File: src/rtl/four_one_mux_pkg.sv
// rtl/four_one_mux_pkg.sv - shared constants, FSM state type and one-hot helper for the 4:1 stream mux
package four_one_mux_pkg;

  localparam int CH_N  = 4;
  localparam int SEL_W = 2;

  typedef enum logic {
    ARB  = 1'b0,
    LOCK = 1'b1
  } state_t;

  // 2-to-4 one-hot decode of a channel index
  function automatic logic [CH_N-1:0] onehot2(input logic [SEL_W-1:0] sel);
    logic [CH_N-1:0] v;
    v      = '0;
    v[sel] = 1'b1;
    return v;
  endfunction

endpackage

File: src/rtl/rr_arbiter_4.sv
// rtl/rr_arbiter_4.sv - combinational 4-way round-robin picker starting the scan at ptr
module rr_arbiter_4
  import four_one_mux_pkg::*;
(
  input  logic [CH_N-1:0]  req,
  input  logic [SEL_W-1:0] ptr,
  output logic [CH_N-1:0]  grant,
  output logic [SEL_W-1:0] grant_idx
);

  logic             w_found;
  logic [SEL_W-1:0] w_idx;

  // scan ptr, ptr+1, ... (mod 4); first requester wins, no requester yields an all-zero grant
  always_comb begin
    grant     = '0;
    grant_idx = '0;
    w_found   = 1'b0;
    w_idx     = '0;
    for (int k = 0; k < CH_N; k++) begin
      w_idx = ptr + SEL_W'(k);
      if (!w_found && req[w_idx]) begin
        w_found   = 1'b1;
        grant     = onehot2(w_idx);
        grant_idx = w_idx;
      end
    end
  end

endmodule

File: src/rtl/four_one_stream_mux_rr.sv
// rtl/four_one_stream_mux_rr.sv - packet-aware round-robin 4:1 stream collector with one registered output stage
module four_one_stream_mux_rr
  import four_one_mux_pkg::*;
#(
  parameter int DATA_W = 8
) (
  input  logic                     clk,
  input  logic                     rst_n,
  input  logic [CH_N-1:0]          in_valid,
  input  logic [CH_N*DATA_W-1:0]   in_data,
  input  logic [CH_N-1:0]          in_last,
  output logic [CH_N-1:0]          in_ready,
  output logic                     out_valid,
  output logic [DATA_W-1:0]        out_data,
  output logic                     out_last,
  output logic [SEL_W-1:0]         out_sel,
  input  logic                     out_ready
);

  state_t             r_state;
  state_t             w_state_nxt;
  logic [SEL_W-1:0]   r_rr_ptr;
  logic [SEL_W-1:0]   r_lock_ch;

  logic               r_out_valid;
  logic [DATA_W-1:0]  r_out_data;
  logic               r_out_last;
  logic [SEL_W-1:0]   r_out_sel;

  logic [CH_N-1:0]    w_arb_grant;
  logic [SEL_W-1:0]   w_arb_idx;
  logic [CH_N-1:0]    w_grant;
  logic [SEL_W-1:0]   w_grant_idx;
  logic               w_load_ok;
  logic [CH_N-1:0]    w_in_ready;
  logic               w_xfer;
  logic               w_xfer_last;
  logic [DATA_W-1:0]  w_sel_data;

  rr_arbiter_4 u_arb (
    .req       (in_valid),
    .ptr       (r_rr_ptr),
    .grant     (w_arb_grant),
    .grant_idx (w_arb_idx)
  );

  // register may take a new beat whenever it is empty or being drained this cycle
  assign w_load_ok   = !r_out_valid | out_ready;
  // reset gating keeps every channel stalled while rst_n is low, independent of the clock
  assign w_in_ready  = rst_n ? ({CH_N{w_load_ok}} & w_grant) : '0;
  assign in_ready    = w_in_ready;
  assign w_xfer      = |(in_valid & w_in_ready);
  assign w_xfer_last = in_last[w_grant_idx];
  assign w_sel_data  = in_data[int'(w_grant_idx)*DATA_W +: DATA_W];

  // FSM state register
  always_ff @(posedge clk or negedge rst_n) begin
    if (!rst_n) begin
      r_state <= ARB;
    end else begin
      r_state <= w_state_nxt;
    end
  end

  // FSM next state: a non-last beat opens a packet, the last beat closes it
  always_comb begin
    w_state_nxt = r_state;
    case (r_state)
      ARB:     if (w_xfer && !w_xfer_last) w_state_nxt = LOCK;
      LOCK:    if (w_xfer && w_xfer_last)  w_state_nxt = ARB;
      default: w_state_nxt = ARB;
    endcase
  end

  // FSM outputs: the open packet's channel owns the grant until its last beat
  always_comb begin
    w_grant     = w_arb_grant;
    w_grant_idx = w_arb_idx;
    if (r_state == LOCK) begin
      w_grant     = onehot2(r_lock_ch);
      w_grant_idx = r_lock_ch;
    end
  end

  // pointer advances past the channel that finished a packet; lock channel captured on packet open
  always_ff @(posedge clk or negedge rst_n) begin
    if (!rst_n) begin
      r_rr_ptr  <= '0;
      r_lock_ch <= '0;
    end else if (w_xfer) begin
      if (w_xfer_last) begin
        r_rr_ptr <= w_grant_idx + SEL_W'(1);
      end else if (r_state == ARB) begin
        r_lock_ch <= w_grant_idx;
      end
    end
  end

  // output stage: load on transfer, clear valid on drain, otherwise hold
  always_ff @(posedge clk or negedge rst_n) begin
    if (!rst_n) begin
      r_out_valid <= 1'b0;
      r_out_data  <= '0;
      r_out_last  <= 1'b0;
      r_out_sel   <= '0;
    end else if (w_xfer) begin
      r_out_valid <= 1'b1;
      r_out_data  <= w_sel_data;
      r_out_last  <= w_xfer_last;
      r_out_sel   <= w_grant_idx;
    end else if (out_ready) begin
      r_out_valid <= 1'b0;
    end
  end

  assign out_valid = r_out_valid;
  assign out_data  = r_out_data;
  assign out_last  = r_out_last;
  assign out_sel   = r_out_sel;

endmodule

File: config.mk
export PLATFORM = asap7
export DESIGN_NAME = four_one_stream_mux_rr
export DESIGN_NICKNAME = d
export VERILOG_FILES = /design/src/rtl/four_one_mux_pkg.sv /design/src/rtl/rr_arbiter_4.sv /design/src/rtl/four_one_stream_mux_rr.sv
export SDC_FILE = /design/constraint.sdc
export NUM_CORES = 1
export LEC_CHECK = 0
export ABC_AREA = 1
export BUFFER_PORTS_ARGS = -buffer_cell BUFx2_ASAP7_75t_R
export CAP_MARGIN = 20
export CELL_PAD_IN_SITES_DETAIL_PLACEMENT = 1
export CELL_PAD_IN_SITES_GLOBAL_PLACEMENT = 1
export CORE_UTILIZATION = 40
export CORNER = WC
export DETAILED_ROUTE_END_ITERATION = 6
export GPL_ROUTABILITY_DRIVEN = 0
export PLACE_DENSITY = 0.83
export SLEW_MARGIN = 20
export SYNTH_ARGS = -nofsm -noshare
export SYNTH_HDL_FRONTEND = slang
export SYNTH_SLANG_ARGS = --single-unit
File: constraint.sdc
# times in ps, capacitances in fF
create_clock -name clk -period 781 [get_ports clk]
set_input_delay 0 -clock clk [delete_from_list [all_inputs] [get_ports clk]]
set_output_delay 0 -clock clk [all_outputs]
set_load 1 [all_outputs]
# Word level (Yosys, flattened, before mapping)
# Cells that the tools add are included.
dict set report totals {
  output_inout_bits 16
  word_cells 86
  in_bits 43
  regBits 17
}
dict set report op_classes {
  shifts 1
  addsub 4
  order_cmp 11
  bitwise 5
  muxes 39
  n_reduce_logical 19
}
# op n
set ops {}
lappend ops {{32-bit by 6-bit variable part select with 8-bit output} 1}
lappend ops {{4-bit 2-to-1 mux} 6}
lappend ops {{2-bit by 3-bit < comparator with 1-bit output (second input constant)} 6}
lappend ops {{1-bit 2-to-1 mux} 17}
lappend ops {{1-bit binary-select mux with 2-bit select} 5}
lappend ops {{1-bit demux with 2-bit select} 5}
lappend ops {{2-bit by 1-bit greater-or-equal comparator with 1-bit output (second input constant)} 5}
lappend ops {{1-bit logical AND} 10}
lappend ops {{2-bit 2-to-1 mux} 5}
lappend ops {{4-bit AND} 2}
lappend ops {{1-bit logical NOT} 5}
lappend ops {{2-bit by 1-bit adder with 2-bit output (second input constant)} 2}
lappend ops {{2-bit adder (second input constant)} 2}
lappend ops {{4-bit OR reduction} 1}
lappend ops {{3-bit AND reduction} 1}
lappend ops {{1-bit inverter} 2}
lappend ops {{1-bit case mux with 2 select lines} 1}
lappend ops {{2-bit AND reduction} 1}
lappend ops {{2-bit nonzero test} 1}
lappend ops {{1-bit OR} 1}

# Depth between registers and ports, before layout
# Gate-level depths: netlist of the first run.
dict set report depth {
  word_depth 20
  depth_mapped 18
  ltp_nobuf 16
}

# Cells and area by module
# A second synthesis of the first run with hierarchy kept.
dict set report hier_totals {
  hier_cells 252
  area_unflattened_um2 30.822
}
# mod instances area_each_um2 cells_per_inst
set by_module_without_submodules {}
lappend by_module_without_submodules {four_one_stream_mux_rr 1 22.512 179}
lappend by_module_without_submodules {rr_arbiter_4 1 8.311 73}

# Least setup slack after synthesis of the first run
# No wires, ideal clock.
dict set report synth_timing {
  path_kind {reg2reg}
  startpoint {register r_rr_ptr[0]}
  endpoint {register r_rr_ptr[0]}
  setup_time_ps 35.7
  arrival_time_ps 579.4
  path_stages_with_launch 17
  path_buffers 2
  slack_ps 165.9
  path_cell_list {DFFASRHQNx1 -> BUFx12f -> XNOR2x1 -> INVx4 -> NOR2x2 -> OAI21x1 -> INVx2 -> NAND2x1 -> AOI21x1 -> AOI21x1 -> BUFx6f -> NAND2x2 -> AOI21x1 -> NOR2x1 -> AOI21x1 -> NAND2x1 -> NAND2x2}
}
dict set report synth_between {
  elab_chain_cells 18
  elab_cells_between_ends 58
  classes_between {add/sub (4); order compare (8); mux (32); bitwise (2); reduce/logical (12)}
}
# item line
set synth_rtl {}
lappend synth_rtl {{start: declaration} four_one_stream_mux_rr.sv:22} ;# logic [SEL_W-1:0] r_rr_ptr;
lappend synth_rtl {{start signal: assignment} four_one_stream_mux_rr.sv:92} ;# r_rr_ptr <= w_grant_idx + SEL_W'(1);
lappend synth_rtl {{branches (longest 18 deep; another with 2-bit by 3-bit < comparator with 1-bit output)} --}
# Parallel ways; which one is timed is not known. The select of a mux whose other input is x is not followed.
# A chain may end at the register's enable or synchronous reset.

# Final worst setup path of the first run
dict set report layout_timing {
  startpoint {register r_rr_ptr[0]}
  endpoint {register r_out_data[5], in the netlist out_data[5]}
}
dict set report layout_between {
  elab_chain_cells 17
  elab_cells_between_ends 55
  classes_between {add/sub (3); order compare (8); shift (1); mux (30); bitwise (2); reduce/logical (11)}
}
# item line
set layout_rtl {}
lappend layout_rtl {{branches (longest 17 deep; another with 2-bit by 1-bit adder with 2-bit output)} --}
lappend layout_rtl {{end signal: assignment} four_one_stream_mux_rr.sv:108} ;# r_out_data <= w_sel_data;
lappend layout_rtl {{end: declaration} four_one_stream_mux_rr.sv:26} ;# logic [DATA_W-1:0] r_out_data;
# Parallel ways; which one is timed is not known. The select of a mux whose other input is x is not followed.

==> results of run 1 <==
[worst paths after layout]
kind / from / end / slack (ps) / depth (start not counted)
max reg2reg: r_rr_ptr[0] / out_data[5] / 37 / 16
min in group asynchronous: rst_n / out_valid / 8 / 4
max in group asynchronous: rst_n / out_data[2] / 734 / 4
min reg2reg: out_sel[0] / out_sel[0] / 83 / 1
min: in_data[9] / out_data[1] / 2 / 5
max: r_rr_ptr[0] / out_data[5] / 37 / 16
[report_power, final]
part	switching, µW	internal [µW]
Sequential	7.28	33.6
Combinational	136	94.0
Clock	6.83	7.29
Total	150	135
[cell usage in the layout (no fill, tap or decap), types with 5 or more instances in the layout]
cell,netlist,layout
AO21x1,6,6
OA21x2,6,6
INVx1,37,37
OAI21x1,40,40
AND2x2,14,14
AOI21x1,18,18
NAND2x2,7,7
BUFx2,0,90
NOR2x1,30,30
DFFASRHQNx1,17,17
NOR2x2,5,5
NAND2x1,37,37
TIEHIx1,1,17
[kinds of logic after synthesis]
logic type      share of synthesized area, %
compound gates                          30.5
xor+xnor                               0.573
buf+inv                                 13.4
flops                                   21.1
other cells                            0.143
simple gates                            34.3
[worst register-to-register path, stage by stage, from the launching register on]
cell and delay [ps]:
DFFASRHQNx1 100, BUFx6f 47, INVx6 33, NAND2x1 20
NAND2x1 31, NOR2x1 34, OAI21x1 68, INVx2 30
NAND2x1 38, AOI21x1 22, AOI21x1 74, BUFx3 75
AND2x2 42, AO21x1 25, AOI22x1 19, BUFx2 39
OAI21x1 17
[per-layer routing]
metal | vias to the layer above | share of wire [%] | track usage [%] | wire, µm
M5 | 2 | 3.5 | 1.60 | 24
M2 | 1325 | 38 | 16.9 | 260
M3 | 130 | 48 | 16.1 | 331
M6 | 0 | 0 | 0 | 0
M7 | - | 0 | 0 | 0
M4 | 26 | 10 | 3.52 | 71
M1 | 997 | - | - | -
[registers in the layout, summed over array words and instances, names as in the netlist]
signal / flops
out_sel: 2
r_state: 1
r_rr_ptr: 2
out_last: 1
out_valid: 1
r_lock_ch: 2
out_data: 8
[metrics by stage]
step | total power, µW | area [µm²] | hold WS, ps
after floorplan | 245 | 31.2 | -28.2
after global placement | 256 | 35.8 | 18.5
after detailed placement | 259 | 35.8 | 19.7
after CTS | 286 | 37.9 | 2.75
after global routing | 301 | 38.1 | 1.25
final | 286 | 38.1 | 1.79
[timing repair]
action | CTS | global route
hold endpoints to repair | 27 | 0
setup endpoints to repair | 0 | 4
hold buffers | 23 | 0
setup buffers | 0 | 3
resized for setup | 0 | 1
[area by class of cell]
class | count | share of cell area [%]
multi-input combinational | 187 | 52.4
clock buffer | 4 | 1.11
tie | 17 | 1.95
timing repair buffer | 90 | 17.5
inverter | 42 | 5.28
tap | 64 | 4.89
sequential | 17 | 16.9
==> run summary, run 1 <==
The total number of H-tree levels is 1. For this configuration, the core starts out at a cell density of between 40 and 50%. The endpoint class of the critical path is a register. The pin count of the biggest net entering global routing came out at 21.

The count of different cell masters after synthesis came out at 31. The overall routed net length came out at approximately 700 µm. The number of I/O port buffers is 58. The actual transition at the worst max-transition pin is 185 ps. The CTS tree is done.

After legalization and detailed placement, the total HPWL measured around 580 µm. The die covers roughly 120 µm². The final period demand of the worst path came out at roughly 740 ps. By area the synthesized netlist is led by DFFASRHQNx1, OAI21x1, NAND2x1, NOR2x1, AOI21x1. The most used flip-flop cell after synthesis is DFFASRHQNx1. The TritonCTS sink count came out at 17. The number of placed instances with taps included came out at 391.

For the worst setup path, the data arrival time is a little under 800 ps. Headroom to the max-slew limit came out at a little over two fifths. The static power due to leakage is around 0.38 µW.

The cell repeated most along the worst path is NAND2x1. After filler insertion, the fill cell instance count of the layout stands at slightly below 600. In this run the remaining antenna-violating nets after routing total 0. The synthesized design spends more area on one cell type than any other, namely DFFASRHQNx1. The final design utilization is 50.8%.

The run finished with clean final reports. The post-synthesis to final-layout area growth came out at 24.8%. The number of global-route vias before repair was around 2600.

The standard-cell row count came out at 32. The mapped netlist covers a little over 30 µm². The max-slew violation count came out at 0. The total I/O pin count came out at slightly below 60. Walking the worst path, the cells encountered are BUFx6f -> INVx6 -> NAND2x1 -> NAND2x1 -> NOR2x1 -> OAI21x1 -> INVx2 -> NAND2x1 -> AOI21x1 -> AOI21x1 -> BUFx3 -> AND2x2 -> AO21x1 -> AOI22x1 -> BUFx2 -> OAI21x1.

The clock-pin slew reported for the worst setup and hold paths after clock tree synthesis is between 50 and 60 ps. The area occupied by registers came out at 6.44 µm². The kind of cell adding the most delay to the critical path is compound AO/OA/AOI/OAI gates. The global-route wire length before repair is between 1 and 1.5 mm. By startpoint and endpoint, the worst setup path is classified as reg -> reg. In the synthesized netlist, the number of instances is 259.

The die boundary height is ~11 µm. The layout net count is about 400. The fraction of registers with async set or reset after synthesis came out at 100%.

Along the worst path, the maximum fanout reaches 15. The number of max-capacitance violations reported came out at 0. The die is 10.7 µm wide. The via-per-instance ratio is around 5.9.

The maximum frequency from static timing analysis came out at approximately 1300 MHz. Global routing finished with a remaining overflow of 0. On the critical path, the stage with the largest delay is an instance of DFFASRHQNx1.

The clock latency of the later-clocked register in the worst-skew pair came out at between 60 and 70 ps. The number of hold violations in the final report is 0. The pre-CTS setup slack came out at between 40 and 50 ps. In the routed design, unresolved DRC markers number 0. The fraction of layout cells with a size suffix above 1 came out at 39.5%.

The count of vias placed by the detailed router came out at ~2500. Global routing used just under 8% of the available tracks. The region available for standard cell placement spans approximately 75 µm². The final clock skew came out at about 7.0 ps. The number of buffers and inverters on the critical path came out at 5.

Summing all multi-input logic gate instances after layout gives between 15 and 20 µm². The least setup slack across all paths after layout is 36.5 ps. The accumulated negative setup slack is 0 ps.

The most common cell in the synthesized netlist is OAI21x1. Data on the critical path is required at its endpoint by 818 ps. The class of the tightest hold or removal check is in -> reg. The period utilization is 95.3%.

Counting instances in the post-synthesis netlist gives the leading cell types as OAI21x1, INVx1, NAND2x1. In this run the deepest clock path goes through 2 buffers. The largest stage delay on the critical path came out at around 100 ps.

The count of final setup violators came out at 0. The power density relative to cell area came out at roughly 7500 nW/µm². The area fraction of the dominant cell type after synthesis came out at 21.1%. The sort of element at the start of the critical path is a register. The number of register bits inferred by synthesis is 17.

The detailed router's first-iteration violation count is 21. Clock tree synthesis selected as its root buffer the cell BUFx2. The number of cells in the finished layout apart from fillers came out at roughly 420. For this run, the register share of the synthesized area comes to 21.1%.

The average size of a mapped cell is approximately 0.12 µm². The worst supply voltage drop on vdd is 0.00207 V. The antenna cell count is 0. The pre-antenna-repair detailed-routing pass consisted of 2 iterations.

The wire length per cell after detailed routing is roughly 1.6 µm. Setup repair after global routing left no endpoint under its margin. For this run, the number of Yosys warnings is 1. The clock buffer count from CTS is 3.
(Power assumes the default switching activity.)
==> run 2: changes to the inputs <==
--- a/config.mk
+++ b/config.mk
@@ -10,11 +10,11 @@
 export CAP_MARGIN = 20
 export CELL_PAD_IN_SITES_DETAIL_PLACEMENT = 1
 export CELL_PAD_IN_SITES_GLOBAL_PLACEMENT = 1
-export CORE_UTILIZATION = 40
+export CORE_UTILIZATION = 42
 export CORNER = WC
 export DETAILED_ROUTE_END_ITERATION = 6
 export GPL_ROUTABILITY_DRIVEN = 0
-export PLACE_DENSITY = 0.83
+export PLACE_DENSITY = 0.87
 export SLEW_MARGIN = 20
 export SYNTH_ARGS = -nofsm -noshare
 export SYNTH_HDL_FRONTEND = slang
==> run 2 against run 1 <==
  * Maximum frequency increased by 0.27%
  * Via count decreased by 2.1%
  * Die area decreased by 3.9%
  * Hold slack improved by 0.60 ps
  * Sequential power about the same
==> run summary, run 2 (same netlist as run 1, synthesis figures left out) <==
The number of hold buffers added after cts is 23 (unchanged). The via-per-instance ratio was 5.85 (-0.64%). The layout net count came to 397 (-1.0%).

The pin count of the biggest net entering global routing came out at 21 (unchanged). The leftover overflow at the end of global routing is 0 (unchanged). The data required time of the critical path came out at 815 ps (-3 ps). The global-route wire length before repair is 1.21 mm (+4.3%).

The die boundary height came out at 10.5 µm (-2.0%). The detailed placement HPWL came out at 579 µm (+0.63%). The period utilization is 95.1% (-0.26 points). The TritonCTS sink count came out at 17 (unchanged). The cell area after placement came to 35.7 µm² (-0.33%). The antenna cell count came to 0 (unchanged). The clock buffer count from CTS came out at 3 (unchanged).

The die area came out at 111 µm² (-3.9%). The number of I/O port buffers came out at 58 (unchanged). The worst setup path is of the reg -> reg kind. The number of cells upsized or downsized after cts is 0 (unchanged). The accumulated negative setup slack is 0 ps (unchanged). The most common cell after layout, fill and taps aside is BUFx2. The maximum frequency from static timing analysis is 1350 MHz (+0.27%). The number of placed instances with taps included came to 388 (-0.77%). The static power due to leakage was 0.376 µW (-1.3%).

The number of flip-flops under the largest register name came to 8 (unchanged). The pre-CTS setup slack came to 47.8 ps (+2.04 ps). The number of hold violations in the final report came out at 0 (unchanged). The fraction of layout cells with a size suffix above 1 is 38.8% (-0.69 points). The area of the core region was 71.0 µm² (-5.5%). The endpoint class of the critical path is a register.

The least setup slack across all paths after layout was 38.5 ps (+2.03 ps). The relative slew slack came to 44.3% (+2.1 points). The sort of element at the start of the critical path is a register. The post-synthesis to final-layout area growth came out at 23.6%. The clock-pin slew reported for the worst setup and hold paths after clock tree synthesis is 53 ps (about the same). The overall routed net length is 724 µm (+5.2%). The CTS tree is done. The power density relative to cell area is 7540 nW/µm² (+0.67%). The overall global routing resource usage was 8.49% (+0.64 points). The largest fanout of any net on the critical path came out at 20 (+5).

The worst supply voltage drop on vdd came out at 0.00167 V (-19%). The total number of H-tree levels came out at 1 (unchanged). The wire length per cell after detailed routing is 1.74 µm (+6.8%). The count of vias placed by the detailed router is 2429 (-2.1%).

The master cell of the clock root buffer is BUFx2. Setup repair after global routing left no endpoint under its margin. The final period demand of the worst path is 742 ps (-2.03 ps). The number of global-route vias before repair came out at 2607 (+2.2%).

The actual transition at the worst max-transition pin is 178 ps (-6.68 ps). The run finished with clean final reports. The clock latency of the later-clocked register in the worst-skew pair came out at 69 ps (about the same). The buffer depth of the longest clock path was 2 (unchanged).

The total setup buffers inserted after CTS was 0 (unchanged). The critical path data arrival time came out at 777 ps (-5 ps). The chip width came out at 10.5 µm (-2.0%). The tightest min-delay check is of the in -> reg type. The count of final setup violators is 0 (unchanged).

The standard-cell row count is 31 (-3.1%). The top cell types in the final layout, fill and taps aside, are BUFx2, OAI21x1, INVx1, NAND2x1, NOR2x1. The number of cells in the finished layout apart from fillers is 415 (-1.4%). The max-slew violation count is 0 (unchanged).

The detailed router's first-iteration violation count came out at 21 (unchanged). The number of iterations in the first detailed-routing pass came out at 3 (+1). The total I/O pin count is 59 (unchanged). The number of remaining DRC errors is 0 (unchanged). The number of max-capacitance violations reported came out at 0 (unchanged). The starting utilization of the core area came out at 43.0% (+2.4 points).

The remaining antenna violation count is 0 (unchanged). The cell area after layout came out at 37.8 µm² (-0.96%). The final design utilization came out at 53.2% (+2.5 points). The final clock skew came out at 7.39 ps (+0.341 ps).
run 2: changes by cell type in the layout (fill, tap and decap cells not counted), sizes merged:
cell	delta
BUF	-4
run 2: report_power, final:
group	internal [µW]	switching [µW]
logic	92.5	136
clock network	7.28	6.88
registers	33.6	7.60
total	133	151
run 2: stage by stage:
step	hold slack (ps)	power, µW
global placement	18.5	256
CTS	0.394	286
global route	2.85	299
floorplan	-28.2	245
detailed placement	18.9	259
finish	2.40	285
run 2: layout make-up:
cell class / count / area [µm²]
Multi-Input combinational cell: 187 / 20.0
Clock buffer: 4 / 0.423
Tie cell: 17 / 0.744
Tap cell: 62 / 1.81
Timing Repair Buffer: 86 / 6.36
Fill cell: 575 / 33.2
Inverter: 42 / 2.01
Sequential cell: 17 / 6.44
run 2: per-layer routing:
| metal | GRT usage, % | routed length [µm] | part of all wire (%) |
|---|---|---|---|
| M4 | 2.94 | 52 | 7.2 |
| M3 | 18.7 | 378 | 52 |
| M5 | 2.33 | 29 | 4.0 |
| M2 | 16.9 | 265 | 37 |
| M7 | 0 | 0 | 0 |
| M6 | 0 | 0 | 0 |
run 2: final timing paths:
kind,start,depth (start not counted),endpoint,slack [ps]
worst max-delay path,r_rr_ptr[0],15,out_data[4],39
worst min-delay path,in_data[25],5,out_data[1],2
worst max register to register,r_rr_ptr[0],15,out_data[4],39
worst min register to register,out_sel[0],1,out_sel[0],83
max in group asynchronous,rst_n,4,r_rr_ptr[1],732
min in group asynchronous,rst_n,4,out_data[5],8
run 2: critical path, cell delays in order, from the launching register on:
cell and delay (ps):
DFFASRHQNx1 99, BUFx3 63, INVx6 32, NAND2x1 21
NAND2x1 32, NOR2x1 34, OAI21x1 69, NOR2x1 57
NAND2x1 36, AND2x2 36, AOI21x1 18, OAI21x1 26
OAI21x1 27, NOR2x2 88, NAND2x1 40, OAI21x1 19
